## src/rtl/timer_pkg.sv

```systemverilog
// Shared types and constants for the MM:SS BCD countdown timer.
package timer_pkg;

  // One BCD digit, 0..9 in normal use.
  typedef logic [3:0] bcdDigit;

  // Countdown controller states.
  typedef enum logic [1:0] {
    IDLE   = 2'd0,
    RUN    = 2'd1,
    HOLD   = 2'd2,
    FINISH = 2'd3
  } timerState;

  // Largest legal value of the seconds-tens digit and of any other digit.
  localparam bcdDigit SEC_TENS_MAX = 4'd5;
  localparam bcdDigit DIGIT_MAX    = 4'd9;

  // Wrap value of digit position idx (0=us, 1=ds, 2=um, 3=dm).
  function automatic bcdDigit digitWrap(input int idx);
    return (idx == 1) ? SEC_TENS_MAX : DIGIT_MAX;
  endfunction

  // Clamp an out-of-range preset digit to its legal maximum.
  function automatic bcdDigit satDigit(input bcdDigit d, input bcdDigit lim);
    return (d > lim) ? lim : d;
  endfunction

endpackage

```

## src/rtl/bcd_digit_down.sv

```systemverilog
// Single BCD down-counter digit with synchronous load and borrow-out.
module bcd_digit_down
  import timer_pkg::*;
#(
  parameter bcdDigit WRAP = DIGIT_MAX
) (
  input  logic    clk,
  input  logic    rst,
  input  logic    load,
  input  bcdDigit loadVal,
  input  logic    dec,
  output bcdDigit digit,
  output logic    borrowOut
);

  // Load wins over decrement; a decrement from 0 wraps and borrows upstream.
  always_ff @(posedge clk) begin
    if (rst) begin
      digit <= '0;
    end else if (load) begin
      digit <= loadVal;
    end else if (dec) begin
      digit <= (digit == 4'd0) ? WRAP : digit - 4'd1;
    end
  end

  assign borrowOut = dec && (digit == 4'd0);

endmodule

```

## src/rtl/bcd_countdown_mmss.sv

```systemverilog
// MM:SS countdown: loads sanitised BCD presets on start, decrements once per
// second through a borrow chain of digit counters, drives the valve while
// counting and pulses done when 00:00 is reached.
module bcd_countdown_mmss
  import timer_pkg::*;
#(
  parameter int TICKS_PER_SEC = 50_000_000,
  parameter int PRESC_W       = 26
) (
  input  logic       clk,
  input  logic       rst,
  input  logic       start,
  input  logic       pause,
  input  logic       abort,
  input  logic [3:0] preset_us,
  input  logic [3:0] preset_ds,
  input  logic [3:0] preset_um,
  input  logic [3:0] preset_dm,
  output logic [3:0] us,
  output logic [3:0] ds,
  output logic [3:0] um,
  output logic [3:0] dm,
  output logic       valve,
  output logic       busy,
  output logic       done
);

  localparam logic [PRESC_W-1:0] TICK_LAST = PRESC_W'(TICKS_PER_SEC - 1);

  timerState          stateReg, stateNext;
  logic [PRESC_W-1:0] prescReg, prescNext;

  bcdDigit presetArr [4];
  bcdDigit saneArr   [4];
  bcdDigit loadVal   [4];
  bcdDigit digitVal  [4];
  logic [4:0] decChain;   // decChain[i] decrements digit i; [4] is dm underflow

  logic digitLoad;
  logic clearDigits;
  logic tick;
  logic presetsZero;
  logic atOne;

  assign presetArr[0] = preset_us;
  assign presetArr[1] = preset_ds;
  assign presetArr[2] = preset_um;
  assign presetArr[3] = preset_dm;

  assign decChain[0] = tick;

  // Per-digit sanitising, load mux and borrow-chained down-counter.
  for (genvar gi = 0; gi < 4; gi++) begin : gDigit
    assign saneArr[gi] = satDigit(presetArr[gi], digitWrap(gi));
    assign loadVal[gi] = clearDigits ? 4'd0 : saneArr[gi];

    bcd_digit_down #(
      .WRAP(digitWrap(gi))
    ) uDigit (
      .clk      (clk),
      .rst      (rst),
      .load     (digitLoad),
      .loadVal  (loadVal[gi]),
      .dec      (decChain[gi]),
      .digit    (digitVal[gi]),
      .borrowOut(decChain[gi+1])
    );
  end

  assign presetsZero = (saneArr[0] == 4'd0) && (saneArr[1] == 4'd0) &&
                       (saneArr[2] == 4'd0) && (saneArr[3] == 4'd0);

  // The decrement that lands on 00:00 is the one taken from 00:01.
  assign atOne = (digitVal[0] == 4'd1) && (digitVal[1] == 4'd0) &&
                 (digitVal[2] == 4'd0) && (digitVal[3] == 4'd0);

  assign us = digitVal[0];
  assign ds = digitVal[1];
  assign um = digitVal[2];
  assign dm = digitVal[3];

  // Next-state, prescaler and digit-load decisions; abort beats pause beats tick.
  always_comb begin
    stateNext   = stateReg;
    prescNext   = prescReg;
    digitLoad   = 1'b0;
    clearDigits = 1'b0;
    tick        = 1'b0;
    unique case (stateReg)
      IDLE: begin
        if (start && !abort) begin
          digitLoad = 1'b1;
          prescNext = '0;
          stateNext = presetsZero ? FINISH : RUN;
        end
      end
      RUN: begin
        if (abort) begin
          digitLoad   = 1'b1;
          clearDigits = 1'b1;
          stateNext   = IDLE;
        end else if (pause) begin
          stateNext = HOLD;
        end else if (prescReg == TICK_LAST) begin
          prescNext = '0;
          tick      = 1'b1;
          // An underflow out of dm cannot occur, but would also end the run.
          if (atOne || decChain[4]) begin
            stateNext = FINISH;
          end
        end else begin
          prescNext = prescReg + 1'b1;
        end
      end
      HOLD: begin
        if (abort) begin
          digitLoad   = 1'b1;
          clearDigits = 1'b1;
          stateNext   = IDLE;
        end else if (!pause) begin
          stateNext = RUN;
        end
      end
      FINISH: begin
        stateNext = IDLE;
      end
      default: begin
        stateNext = IDLE;
      end
    endcase
  end

  // State, prescaler and registered status outputs.
  always_ff @(posedge clk) begin
    if (rst) begin
      stateReg <= IDLE;
      prescReg <= '0;
      valve    <= 1'b0;
      busy     <= 1'b0;
      done     <= 1'b0;
    end else begin
      stateReg <= stateNext;
      prescReg <= prescNext;
      valve    <= (stateNext == RUN) || (stateNext == HOLD);
      busy     <= (stateNext != IDLE);
      done     <= (stateNext == FINISH);
    end
  end

endmodule
```

## config.mk

```make
export PLATFORM = ihp-sg13g2
export DESIGN_NAME = bcd_countdown_mmss
export DESIGN_NICKNAME = d
export VERILOG_FILES = /design/src/rtl/timer_pkg.sv /design/src/rtl/bcd_digit_down.sv /design/src/rtl/bcd_countdown_mmss.sv
export SDC_FILE = /design/constraint.sdc
export NUM_CORES = 1
export LEC_CHECK = 0
export ABC_AREA = 0
export ABC_CLOCK_PERIOD_IN_PS = 4000
export BUFFER_PORTS_ARGS = -buffer_cell sg13g2_buf_2
export CAP_MARGIN = 15
export CELL_PAD_IN_SITES_DETAIL_PLACEMENT = 1
export CELL_PAD_IN_SITES_GLOBAL_PLACEMENT = 1
export CORE_MARGIN = 20
export CORE_UTILIZATION = 30
export DETAILED_ROUTE_END_ITERATION = 8
export PLACE_DENSITY_LB_ADDON = 0.1
export SLEW_MARGIN = 30
export SYNTH_ARGS = -nofsm -noshare
export SYNTH_HDL_FRONTEND = slang
export SYNTH_HIERARCHICAL = 1
export SYNTH_SLANG_ARGS = --single-unit
```

## constraint.sdc

```tcl
create_clock -name clk -period 4 [get_ports clk]
set_input_delay 0.4 -clock clk [delete_from_list [all_inputs] [get_ports clk]]
set_output_delay 0.4 -clock clk [all_outputs]
set_load 0.1 [all_outputs]
```

**Yosys cells after proc, flatten, opt, wreduce, memory -nomap -nowiden**

Cells that the tools add are included.

- $lt $le $gt $ge: 4
- Reduce and logical (&&, ||, !) cells: 31
- Eq/ne operators: 11
- Mux-type cells: 42
- Multipliers: 0
- Shift operators: 0
- Add/sub/neg operators: 5
- Bitwise operators: 0
- Div/mod/pow operators: 0

Operators by type and width:

| kind | count |
|---|---|
| two-way mux 26 bit | 4 |
| two-way mux 4 bit | 20 |
| case mux 26 bit (2 select lines) | 1 |
| zero test 4 bit | 8 |
| adder 26 x 1 -> 26 bit (second input constant) | 1 |
| equality test 26 bit (second input constant) | 1 |
| two-way mux 2 bit | 8 |
| subtractor 4 x 1 -> 4 bit (second input constant) | 4 |
| > comparator 4 bit (second input constant) | 3 |
| nonzero test 2 bit | 6 |
| logical AND 1 bit | 11 |
| equality test 2 bit (second input constant) | 4 |
| case mux 2 bit (4 select lines) | 1 |
| two-way mux 1 bit | 7 |
| inequality test 2 bit (second input constant) | 3 |
| equality test 2 x 1 -> 1 bit (second input constant) | 2 |
| equality test 4 x 1 -> 1 bit (second input constant) | 1 |
| > comparator 4 x 3 -> 1 bit (second input constant) | 1 |
| AND reduction 4 bit | 1 |
| zero test 2 bit | 1 |
| logical OR 1 bit | 2 |
| case mux 1 bit (2 select lines) | 1 |
| OR reduction 2 bit | 1 |
| zero test 1 bit | 1 |

- Logic and storage cells: 102
- Input port bits: 21
- Bits in read-only memories: 0
- Memory bits (writable): 0
- Flip-flop bits (word level): 47
- Bits in latches: 0
- Memories kept: 0
- Output and inout bits: 19

**Longest topological paths before layout**

Gate-level depths: netlist (run 1).

- Depth after elaboration: 17
- Gate-level depth with buffers: 18
- Depth with buffers taken out: 15

**By module**

The synthesis (run 1) kept the hierarchy.

Modules (own cells, without submodules):

| module | cells each | seq. area each (um2) | area an instance (um2) | times used |
|---|---|---|---|---|
| bcd_countdown_mmss | 276 | 1518.7 | 3813.7 | 1 |
| bcd_digit_down at gDigit[0].uDigit ... | 31 | 196.0 | 451.8 | 3 |
| bcd_digit_down at gDigit[1].uDigit | 30 | 196.0 | 435.5 | 1 |

**Least setup slack after synthesis (run 1)**

Ideal clock, no wire load.

- Kind: flip-flop to flip-flop
- From: register prescReg[0]
- To: register valve
- Slack: 1292 ps
- Clock period less this slack: 2708 ps
- Data required time: 3881 ps
- Path buffers: 3
- Arrival time: 2589 ps
- Library setup time: 119 ps
- Cell stages (with the launch flop): 19
- Cells stage by stage: dfrbpq_1 nand3_1 buf_1 or2_1 or4_1 buf_2 buf_1 nor2b_1 nand2b_2 nor4_1 inv_1 nor3_1 nand2b_2 nor4_1 nand2b_2 nor4_1 a21oi_1 or4_1 a21o_1

- Word-level cells in the longest chain between the ends: 17
- Elaborated cells between the ends (all ways): 18
- Classes of those cells: eq/ne: 3; mux: 9; reduce/logical: 6

RTL lines:

| element | RTL line | source |
|---|---|---|
| from (decl) | bcd_countdown_mmss.sv:31 | `logic [PRESC_W-1:0] prescReg, prescNext;` |
| from (signal assigned) | bcd_countdown_mmss.sv:143 | `prescReg <= prescNext;` |
| equality test 26 bit (*) | bcd_countdown_mmss.sv:104 | `end else if (prescReg == TICK_LAST) begin` |
| two-way mux 1 bit (*) | bcd_countdown_mmss.sv:104 |  |
| two-way mux 1 bit (*) | bcd_countdown_mmss.sv:102 | `end else if (pause) begin` |
| two-way mux 1 bit (*) | bcd_countdown_mmss.sv:98 | `if (abort) begin` |
| two-way mux 1 bit (*) | bcd_countdown_mmss.sv:89 | `unique case (stateReg)` |
| via decChain[0] | bcd_countdown_mmss.sv:37 | `logic [4:0] decChain;` |
| logical AND 1 bit (*) | bcd_digit_down.sv:27 | `assign borrowOut = dec && (digit == 4'd0);` |
| via decChain[1] | bcd_countdown_mmss.sv:37 |  |
| [1 not listed] | n/a |  |
| via decChain[2] | bcd_countdown_mmss.sv:37 |  |
| [1 not listed] | n/a |  |
| via decChain[3] | bcd_countdown_mmss.sv:37 |  |
| [1 not listed] | n/a |  |
| via decChain[4] | bcd_countdown_mmss.sv:37 |  |
| logical OR 1 bit (*) | bcd_countdown_mmss.sv:108 | `if (atOne \|\| decChain[4]) begin` |
| two-way mux 2 bit (*) | bcd_countdown_mmss.sv:108 |  |
| two-way mux 2 bit (*) | bcd_countdown_mmss.sv:104 |  |
| two-way mux 2 bit (*) | bcd_countdown_mmss.sv:102 |  |
| two-way mux 2 bit (*) | bcd_countdown_mmss.sv:98 |  |
| case mux 2 bit (4 select lines) (*) | bcd_countdown_mmss.sv:89 |  |
| equality test 2 x 1 -> 1 bit / equality test 2 bit (equally long branches) | bcd_countdown_mmss.sv:144 | `valve <= (stateNext == RUN) \|\| (stateNext == HOLD);` |
| logical OR 1 bit (*) | bcd_countdown_mmss.sv:144 |  |
| to (signal assigned) | bcd_countdown_mmss.sv:144 |  |
| to (decl) | bcd_countdown_mmss.sv:23 | `output logic valve,` |

Mark *: on every way through the listed nets, which the timed path passes. The rest lies on a longest branch.
A chain may end at the register's enable or synchronous reset.

**Final worst setup path (run 1)**

- From: register prescReg[20]
- To: register valve

Same word-level chain as after synthesis.

==> results of run 1 <==
## cell families (layout without fill, tap and decap cells)
logic type / Yosys count / count (layout) / share of synthesized area, %
compound gates: 64 / 64 / 11.23
buf+inv: 32 / 96 / 3.594
flops: 47 / 47 / 41.08
xor+xnor: 10 / 10 / 2.590
other cells: 6 / 48 / 0.7770
simple gates: 240 / 240 / 40.73
## cells in the mapped netlist
cell type  instances
a21o_1             2
a21oi_1           40
a221oi_1           6
a22oi_1            5
and2_1            16
and3_1             4
and4_1             3
buf_1              7
buf_2              4
dfrbpq_1          47
inv_1             21
nand2_1           21
nand2b_1          11
nand2b_2           3
nand3_1           25
nand3b_1           5
nand4_1           18
nor2_1            36
nor2_2             1
nor2b_1           33
nor2b_2            1
nor3_1            14
nor3_2             1
nor4_1            27
nor4_2             1
o21ai_1           11
or2_1             12
or3_1              4
or4_1              4
tiehi              5
tielo              1
xnor2_1            1
xor2_1             9
## cell type report
| cell class | instances | share of cell area (%) |
|---|---|---|
| sequential | 47 | 35.42 |
| clock buffer | 9 | 2.009 |
| inverter | 21 | 1.758 |
| tie | 48 | 5.359 |
| timing repair buffer | 65 | 8.345 |
| multi-input combinational | 314 | 47.03 |
| clock inverter | 1 | 0.08373 |
## stage by stage
step	std cells	hold WS (ns)	utilization [%]	setup WS, ns	area (um2)
3_5_place_dp	495	0.3032	35.29	0.8037	6365
5_1_grt	505	0.3152	36.05	0.4833	6501
3_3_place_gp	495	0.3094	35.29	0.9670	6365
4_1_cts	505	0.3192	36.05	0.8096	6501
6_report	505	0.3201	36.05	0.8415	6501
2_1_floorplan	441	0.2782	-	1.292	5910
## power groups by stage
stage	Sequential, mW	Combinational, mW	Clock, mW
5_1_grt	0.671	0.162	0.223
3_5_place_dp	0.679	0.148	0
2_1_floorplan	0.722	0.0608	0
4_1_cts	0.669	0.148	0.208
3_3_place_gp	0.679	0.147	0
6_report	0.670	0.147	0.193
## registers in the layout, summed over array words and instances (netlist names)
signal and count:
stateReg 2, gDigit.uDigit/digit 16, busy 1, prescReg 26, done 1, valve 1
## routing by layer
| metal | GRT usage (%) | part of all wire [%] | routed length, um |
|---|---|---|---|
| Metal2 | 14.29 | 55 | 7096 |
| Metal3 | 9.123 | 44 | 5664 |
| Metal4 | 0.02932 | 0.99 | 128 |
| Metal5 | 0 | 0 | 0 |
## critical path, stage by stage (launching register included)
cell and delay, ns:
dfrbpq_1 0.24, nand4_1 0.20, or2_1 0.19, or4_1 0.34, nor2b_1 0.16, nand2b_2 0.12, nor4_1 0.34, inv_1 0.14
nor3_1 0.24, nand2b_2 0.13, nor4_1 0.28, nand2b_2 0.15, nor4_1 0.14, a21oi_1 0.06, or4_1 0.21, a21o_1 0.12
## worst max path at each step
stage / from / end / depth (start not counted)
final: prescReg[20]$_SDFFE_PP0P_ / valve$_SDFF_PP0_ / 15
after global routing: prescReg[0]$_SDFFE_PP0P_ / valve$_SDFF_PP0_ / 16
after CTS: prescReg[0]$_SDFFE_PP0P_ / valve$_SDFF_PP0_ / 16
after detailed placement: pause / valve$_SDFF_PP0_ / 15
after global placement: pause / valve$_SDFF_PP0_ / 15
after floorplan: prescReg[0]$_SDFFE_PP0P_ / valve$_SDFF_PP0_ / 18
==> metrics.md, run 1 <==
| Metric | Value |
|---|---|
| Slew Viols, Final | `0` |
| Final net count | `527` |
| Crit path time final | `3.159 ns` |
| Crit Path Category | `reg2reg` |
| Mean Syn Cell Area | `14.05 um2` |
| DR vias | `3072` |
| Worst r2r dst | `valve$_SDFF_PP0_` |
| Ant. Diodes | `0` |
| Seq pwr share | `66.3%` |
| Nature of the critical path endpoint | `register` |
| Fillcell total | `1349` |
| Synth area leaders | `dfrbpq_1, a21oi_1, nor2b_1` |
| Reg clk slew, reported paths | `0.05 ns` |
| Final wirelength | `12.89 mm` |
| H-tree depth | `3` |
| Post-DR wirelength/cell | `25.52 um` |
| Area of the multi-input gates | `0.003057 mm2` |
| Buffers inserted during post-CTS setup optimization | `0` |
| DRT antenna net count | `0` |
| Reg2reg start | `prescReg[20]$_SDFFE_PP0P_` |
| Total core area | `0.01804 mm2` |
| Seq/Total Area, Yosys | `41.08%` |
| Synth unique cells | `33` |
| Initial core utilization | `31.08%` |
| #FFs+latches synth | `47` |
| Clk pwr share | `19.1%` |
| Max-fanout violation count | `0` |
| Clock sinks | `47` |
| Final TNS setup | `0 ns` |
| Vias per Instance | `6.083` |
| Static Leakage | `693.6 nW` |
| Max_slew headroom | `83.60%` |
| Detailed Routing Iterations Pass 1 | `4` |
| Die area | `0.03122 mm2` |
| RSZ-0062 raised after global routing | `false` |
| Area growth syn-to-layout | `15.99%` |
| CTS buffer count | `9` |
| Initial DRC count | `150` |
| Top-Level Pins | `40` |
| Arrival time of the worst setup path | `3.28 ns` |
| Setup violators final | `0` |
| Vias in the first global route | `3196` |
| Logic pwr share | `14.6%` |
| HP Start | `prescReg[13]$_SDFFE_PP0P_` |
| CTS tree | `built` |
| P_int | `785.6 uW` |
| Worst-margin pin slew | `0.4112 ns` |
| Yosys warning count | `7` |
| Die Height | `176.7 um` |
| Pwr/cell area | `155.4 mW/mm2` |
| Final hold violations | `0` |
| Cts hold-fix bufs | `0` |
| CTS root buf | `buf_4` |
| DRC Markers | `0` |
| P_sw | `224.0 uW` |
| GPL Wtd Cong | `0.5109` |
| Worst R2R Path Depth | `15` |
| Most frequent cells in the layout | `dfrbpq_1, tiehi, a21oi_1` |
| R2r setup slk | `0.84 ns` |
| Fraction of layout cells with a size suffix above 1 | `10.89%` |
| Clock Latency Late Sink | `0.24 ns` |
| Cells after Synth | `399` |
| Pwr Total | `1.010 mW` |
| Sw Ratio | `22.17%` |
| Die width | `176.7 um` |
| Gr ovfl total | `0` |
| Max-Cap Viols | `0` |
| Post-DP HPWL | `10.26 mm` |
| Largest net degree at the start of global routing | `9` |
| Tcrit/Tclk final | `78.96%` |
| Worst Hold Class | `reg2reg` |
| Register area | `0.002302 mm2` |
| IO buf count | `39` |
| Hold Path End | `prescReg[13]$_SDFFE_PP0P_` |
| Synth area leader | `dfrbpq_1` |
| Max Buffers Root-to-Sink | `2` |
| Global-route wire length before repair | `20.38 mm` |
| Clk_skew | `0.006425 ns` |
| Standard-cell rows | `35` |
| Worst Path Required | `4.12 ns` |
| Outcome | `finished clean` |
| Hold path cells | `2` |
| F_max | `0.3166 GHz` |
| Total Routing Usage GR | `5.708%` |
| Max rail drop VDD | `1.056 mV` |
| Initial antenna violation count | `0` |
| Synthesized area | `0.005605 mm2` |
| Tap Count | `0` |
| Synth top area share | `41.08%` |
| Startpoint Class | `register` |
| Post-cts sizing count | `0` |
| CP Max Fanout | `7` |
Note: power is estimated with default switching activity, not from simulation.
==> inputs of run 2 (changes only) <==
- ABC_CLOCK_PERIOD_IN_PS: 4000 -> 2600
- clock period: 4 -> 2.6 ns (I/O delays scaled with it)
==> metrics.md, run 2 (synthesized netlist as in run 1, its figures left out) <==
| Metric | Value |
|---|---|
| Clock Latency Late Sink | `0.24 ns (about the same)` |
| Post-DR wirelength/cell | `25.63 um (+0.41%)` |
| Max-fanout violation count | `0 (unchanged)` |
| CP max stage delay | `0.24 ns (-0.10 ns)` |
| Final TNS setup | `0 ns (unchanged)` |
| Max rail drop VDD | `3.212 mV (+200%)` |
| Dpl cells | `502 (+1.4%)` |
| Initial DRC count | `139 (-7.3%)` |
| Metal3 Use GR | `8.978% (-0.15 points)` |
| GPL Wtd Cong | `0.5241 (+2.6%)` |
| Total core area | `0.01804 mm2 (unchanged)` |
| Global-route wire length before repair | `20.84 mm (+2.2%)` |
| Final net count | `536 (+1.7%)` |
| Total Routing Usage GR | `5.886% (+0.18 points)` |
| Pre-CTS setup slack | `0.01019 ns (-0.7935 ns)` |
| Outcome | `finished clean` |
| Detailed Routing Iterations Pass 1 | `4 (unchanged)` |
| Arrival time of the worst setup path | `2.48 ns (-0.80 ns)` |
| Biggest register | `prescReg` |
| Clock sinks | `47 (unchanged)` |
| Worst Hold Class | `in2reg` |
| Initial antenna violation count | `0 (unchanged)` |
| Max_slew headroom | `82.99% (-0.61 points)` |
| Slew Viols, Final | `0 (unchanged)` |
| Area growth syn-to-layout | `18.00%` |
| Vias per Instance | `6.035 (-0.79%)` |
| Static Leakage | `680.5 nW (-1.9%)` |
| IO buf count | `39 (unchanged)` |
| Metal4 global-route usage | `0% (-0.029 points)` |
| F_max | `0.4243 GHz (+34%)` |
| CP Max Fanout | `6 (-1)` |
| Most frequent cells in the layout | `dfrbpq_1, tiehi, a21oi_1, buf_2, nor2_1` |
| GR Util Metal2 | `15.33% (+1.0 points)` |
| Worst Path Required | `2.72 ns (-1.40 ns)` |
| Cell chain of the critical path | `nand4_1 -> or2_1 -> or4_1 -> nor2b_2 -> nand2b_2 -> nor4_2 -> inv_2 -> nor3_2 -> nand2b_2 -> nor4_2 -> nand2b_2 -> nor4_2 -> a21oi_1 -> or4_1 -> a21o_1` |
| Pwr Total | `1.563 mW (+55%)` |
| Pwr/cell area | `236.4 mW/mm2 (+52%)` |
| DR vias | `3102 (+0.98%)` |
| Final hold violations | `0 (unchanged)` |
| Initial core utilization | `31.08% (unchanged)` |
| Ant. Diodes | `0 (unchanged)` |
| CTS buffer count | `9 (unchanged)` |
| Startpoint Class | `register` |
| CP max stage cell | `or4_1` |
| Vias in the first global route | `3259 (+2.0%)` |
| Crit Path Category | `reg2reg` |
| Setup violators final | `0 (unchanged)` |
| Top-Level Pins | `40 (unchanged)` |
| Fraction of layout cells with a size suffix above 1 | `12.06% (+1.2 points)` |
| Post-DP HPWL | `10.31 mm (+0.55%)` |
| Top Usage Layer GRT | `Metal2` |
| Tcrit/Tclk final | `90.64% (+12 points)` |
| H-tree depth | `3 (unchanged)` |
| CTS root buf | `buf_4` |
| Tap Count | `0 (unchanged)` |
| Max-Cap Viols | `0 (unchanged)` |
| Gr ovfl total | `0 (unchanged)` |
| Finished Core Util | `36.67% (+0.62 points)` |
| Die width | `176.7 um (unchanged)` |
| Reg clk slew, reported paths | `0.05 ns (about the same)` |
| Die Height | `176.7 um (unchanged)` |
| Max Buffers Root-to-Sink | `2 (unchanged)` |
| Worst-margin pin slew | `0.4266 ns (+0.01538 ns)` |
| Final Non-Filler Cells | `514 (+1.8%)` |
| Crit path time final | `2.357 ns (-0.8019 ns)` |
| DRC Markers | `0 (unchanged)` |
| Final WS setup | `0.2434 ns (-0.5981 ns)` |
| Largest regs | `prescReg (26), gDigit.uDigit/digit (16), stateReg (2)` |
| Standard-cell rows | `35 (unchanged)` |
| Final wirelength | `13.17 mm (+2.2%)` |
| Nature of the critical path endpoint | `register` |
| Clk_skew | `0.005932 ns (-0.0004930 ns)` |
| Largest register FFs | `26 (unchanged)` |
| Largest net degree at the start of global routing | `9 (unchanged)` |
| Die area | `0.03122 mm2 (unchanged)` |
| CTS tree | `built` |
| DRT antenna net count | `0 (unchanged)` |
run 2: cell count changes in the layout (fill, tap and decap cells not counted):
cell	change
buf_1	+8
nor4_1	-3
nor4_2	+3
buf_2	+1
inv_1	-1
inv_2	+1
nor2b_1	-1
nor2b_2	+1
nor3_1	-1
nor3_2	+1
run 2: per-stage QoR:
stage / cell area, um2 / hold WS, ns
2_1_floorplan: 5931 / 0.2782
3_3_place_gp: 6439 / 0.3049
3_5_place_dp: 6439 / 0.3081
4_1_cts: 6583 / 0.2134
5_1_grt: 6613 / 0.2030
6_report: 6613 / 0.2161
run 2: report_power, final:
part | switching [mW] | internal (mW) | total (mW)
Sequential | 0.0213 | 1.01 | 1.03
Combinational | 0.156 | 0.0704 | 0.227
Clock | 0.177 | 0.129 | 0.306
run 2: area by class of cell:
type / instances / area [um2]
Timing Repair Buffer: 74 / 609.6
Inverter: 21 / 116.1
Multi-Input combinational cell: 314 / 3101
Clock inverter: 1 / 5.443
Fill cell: 1366 / 11420
Sequential cell: 47 / 2302
Tie cell: 48 / 348.4
Clock buffer: 9 / 130.6
run 2: critical path: cells and delay by family, from the launching register on:
family / cells / cell delay [ns]
buf+inv: 1 / 0.07
simple gates: 12 / 1.76
flops: 1 / 0.23
compound gates: 2 / 0.19
run 2: per-layer routing:
layer / share of wire (%) / wire length (um)
Metal5: 0 / 0
Metal4: 1.4 / 181
Metal3: 43 / 5728
Metal2: 55 / 7262
run 2: repair_timing:
| item | 4_1_cts | 5_1_grt |
|---|---|---|
| setup endpoints to repair | 1 | 5 |
| gates resized for setup | 1 | 3 |
| hold endpoints to repair | 0 | 0 |
| pin swaps | 0 | 3 |
| setup buffers | 0 | 2 |
| hold buffers | 0 | 0 |
run 2: worst paths after layout:
kind / from / endpoint / slack, ns / cells past startpoint
worst max-delay path: prescReg[19]$_SDFFE_PP0P_ / valve$_SDFF_PP0_ / 0.24 / 15
worst min-delay path: rst / gDigit[1].uDigit/digit[0]$_SDFFE_PP0P_ / 0.22 / 2
worst max register to register: prescReg[19]$_SDFFE_PP0P_ / valve$_SDFF_PP0_ / 0.24 / 15
worst min register to register: prescReg[13]$_SDFFE_PP0P_ / prescReg[13]$_SDFFE_PP0P_ / 0.32 / 2
==> inputs of run 3 (changes only) <==
- PLACE_DENSITY: default -> 0.62
- PLACE_DENSITY_LB_ADDON: 0.1 -> default
==> metrics.md, run 3 (synthesized netlist as in run 1, its figures left out) <==
| Metric | Value |
|---|---|
| Outcome | `finished clean` |
| Total Routing Usage GR | `5.730% (-0.16 points)` |
| Largest net degree at the start of global routing | `9 (unchanged)` |
| Finished Core Util | `37.15% (+0.48 points)` |
| CP max stage delay | `0.25 ns (about the same)` |
| Biggest register | `prescReg` |
| Startpoint Class | `register` |
| Fillcell total | `1355 (-0.81%)` |
| Final TNS setup | `0 ns (unchanged)` |
| Hold path cells | `2 (unchanged)` |
| Die width | `176.7 um (unchanged)` |
| Cell chain of the critical path | `nand4_1 -> or2_1 -> or4_1 -> nor2b_2 -> nand2b_2 -> nor4_2 -> inv_1 -> nor3_2 -> nand2b_2 -> nor4_2 -> nand2b_2 -> nor4_2 -> a21oi_1 -> or4_1 -> a21o_1` |
| Sw Ratio | `22.41% (-0.26 points)` |
| P_sw | `349.3 uW (-1.5%)` |
| Register area | `0.002302 mm2 (unchanged)` |
| Arrival time of the worst setup path | `2.47 ns (about the same)` |
| Gr ovfl total | `0 (unchanged)` |
| CTS root buf | `buf_4` |
| Largest regs | `prescReg (26), gDigit.uDigit/digit (16), stateReg (2)` |
| Max_slew headroom | `83.05% (about the same)` |
| Cts hold-fix bufs | `0 (unchanged)` |
| Largest register FFs | `26 (unchanged)` |
| Seq pwr share | `66.2% (+0.3 points)` |
| Max-fanout violation count | `0 (unchanged)` |
| Initial DRC count | `145 (+4.3%)` |
| H-tree depth | `3 (unchanged)` |
| Pwr Total | `1.558 mW (-0.32%)` |
| CTS buffer count | `9 (unchanged)` |
| Delay-heaviest family, CP | `simple AND/OR/NAND/NOR gates` |
| Worst-margin pin slew | `0.4250 ns (-0.001632 ns)` |
| Nature of the critical path endpoint | `register` |
| Tap Count | `0 (unchanged)` |
| DRC Markers | `0 (unchanged)` |
| IO buf count | `39 (unchanged)` |
| Clock Latency Late Sink | `0.23 ns (about the same)` |
| Die area | `0.03122 mm2 (unchanged)` |
| Global-route wire length before repair | `20.48 mm (-1.7%)` |
| Final hold violations | `0 (unchanged)` |
| Final net count | `547 (+2.1%)` |
| CTS tree | `built` |
| Top-Level Pins | `40 (unchanged)` |
| GPL Wtd Cong | `0.5181 (-1.1%)` |
| Dpl cells | `503 (+0.20%)` |
| RSZ-0062 raised after global routing | `false` |
| F_max | `0.4265 GHz (+0.52%)` |
| Max rail drop VDD | `1.705 mV (-47%)` |
| Vias per Instance | `5.962 (-1.2%)` |
| Total core area | `0.01804 mm2 (unchanged)` |
| CP Max Fanout | `6 (unchanged)` |
| Crit path from | `prescReg[20]$_SDFFE_PP0P_` |
| CP max stage cell | `or4_1` |
| Crit path time final | `2.344 ns (-0.01218 ns)` |
| DRT antenna net count | `0 (unchanged)` |
| Area growth syn-to-layout | `19.55%` |
| Reg clk slew, reported paths | `0.05 ns (about the same)` |
| Most frequent cells in the layout | `dfrbpq_1, tiehi, buf_1` |
| Clk_skew | `0.006822 ns (+0.0008899 ns)` |
| HP Start | `rst` |
| Worst hold slack | `0.1922 ns (-0.02397 ns)` |
| Setup violators final | `0 (unchanged)` |
| Pwr/cell area | `232.6 mW/mm2 (-1.6%)` |
| CP Depth | `15 (unchanged)` |
| Worst R2R Path Depth | `15 (unchanged)` |
| Buf+Inv Stages, Crit Path | `1 (unchanged)` |
| Post-DR wirelength/cell | `24.83 um (-3.1%)` |
| Area of the multi-input gates | `0.003112 mm2 (+0.35%)` |
| Logic pwr share | `14.5% (about the same)` |
| Worst Path Required | `2.72 ns (about the same)` |
| Post-DP HPWL | `10.19 mm (-1.2%)` |
| Static Leakage | `676.2 nW (-0.63%)` |
| Worst Hold Class | `in2reg` |
| Detailed Routing Iterations Pass 1 | `4 (unchanged)` |
| Slew Viols, Final | `0 (unchanged)` |
| Vias in the first global route | `3269 (+0.31%)` |
| Clock sinks | `47 (unchanged)` |
| Initial antenna violation count | `0 (unchanged)` |
| Max-Cap Viols | `0 (unchanged)` |
| Tcrit/Tclk final | `90.17% (-0.47 points)` |
| DR vias | `3130 (+0.90%)` |
| Final wirelength | `13.04 mm (-1.0%)` |
| Standard-cell rows | `35 (unchanged)` |
| P_int | `1.208 mW (about the same)` |
| Ant. Diodes | `0 (unchanged)` |
| Fraction of layout cells with a size suffix above 1 | `11.62% (-0.44 points)` |
| Reg2reg start | `prescReg[20]$_SDFFE_PP0P_` |
| Final Non-Filler Cells | `525 (+2.1%)` |
| Initial core utilization | `31.08% (unchanged)` |
| R2r setup slk | `0.26 ns (about the same)` |
| Max Buffers Root-to-Sink | `2 (unchanged)` |
| Die Height | `176.7 um (unchanged)` |
| Clk pwr share | `19.3% (-0.3 points)` |
| Crit Path Category | `reg2reg` |
run 3: final cells by class:
| class | instances | share of cell area (%) |
|---|---|---|
| Tie cell | 48 | 5.199 |
| Inverter | 21 | 1.706 |
| Timing Repair Buffer | 85 | 10.26 |
| Clock buffer | 9 | 1.950 |
| Multi-Input combinational cell | 314 | 46.44 |
| Clock inverter | 1 | 0.08123 |
| Sequential cell | 47 | 34.36 |
run 3: layer usage:
metal / global-route usage [%] / routed length, um / vias to the layer above / part of all wire (%)
Metal5: 0 / 0 / - / 0
Metal4: 0 / 202 / 0 / 1.5
Metal3: 9.246 / 5691 / 47 / 44
Metal2: 14.26 / 7143 / 1425 / 55
Metal1: - / - / 1658 / -
run 3: what timing repair did:
action                                  in CTS  in global routing
setup buffers                                0                 12
endpoints found under the setup margin       0                  7
gates resized for setup                      0                  4
run 3: worst reg2reg max path: cells and delay by family (launching register included):
family	cells	stage delay (ns)
flip-flops	1	0.23
AND/OR/NAND/NOR	12	1.73
buffers and inverters	1	0.09
AO/OA/AOI/OAI	2	0.17
run 3: path summary, 6_finish.rpt:
path,end
min reg2reg,prescReg[13]$_SDFFE_PP0P_
max,valve$_SDFF_PP0_
max reg2reg,valve$_SDFF_PP0_
min,gDigit[1].uDigit/digit[3]$_SDFFE_PP0P_
run 3: stage by stage:
stage	instance area, um2	worst slack [ns]
floorplan	5931	0.07366
detailed placement	6445	0.02969
global placement	6445	0.1204
CTS	6581	0.003871
finish	6701	0.2556
global route	6701	0.02114
run 3: power by group through the flow:
stage | combinational, mW | sequential [mW] | clock [mW]
4_1_cts | 0.228 | 1.03 | 0.316
5_1_grt | 0.248 | 1.03 | 0.342
2_1_floorplan | 0.0936 | 1.11 | 0
3_3_place_gp | 0.225 | 1.04 | 0
3_5_place_dp | 0.227 | 1.05 | 0
6_report | 0.226 | 1.03 | 0.300
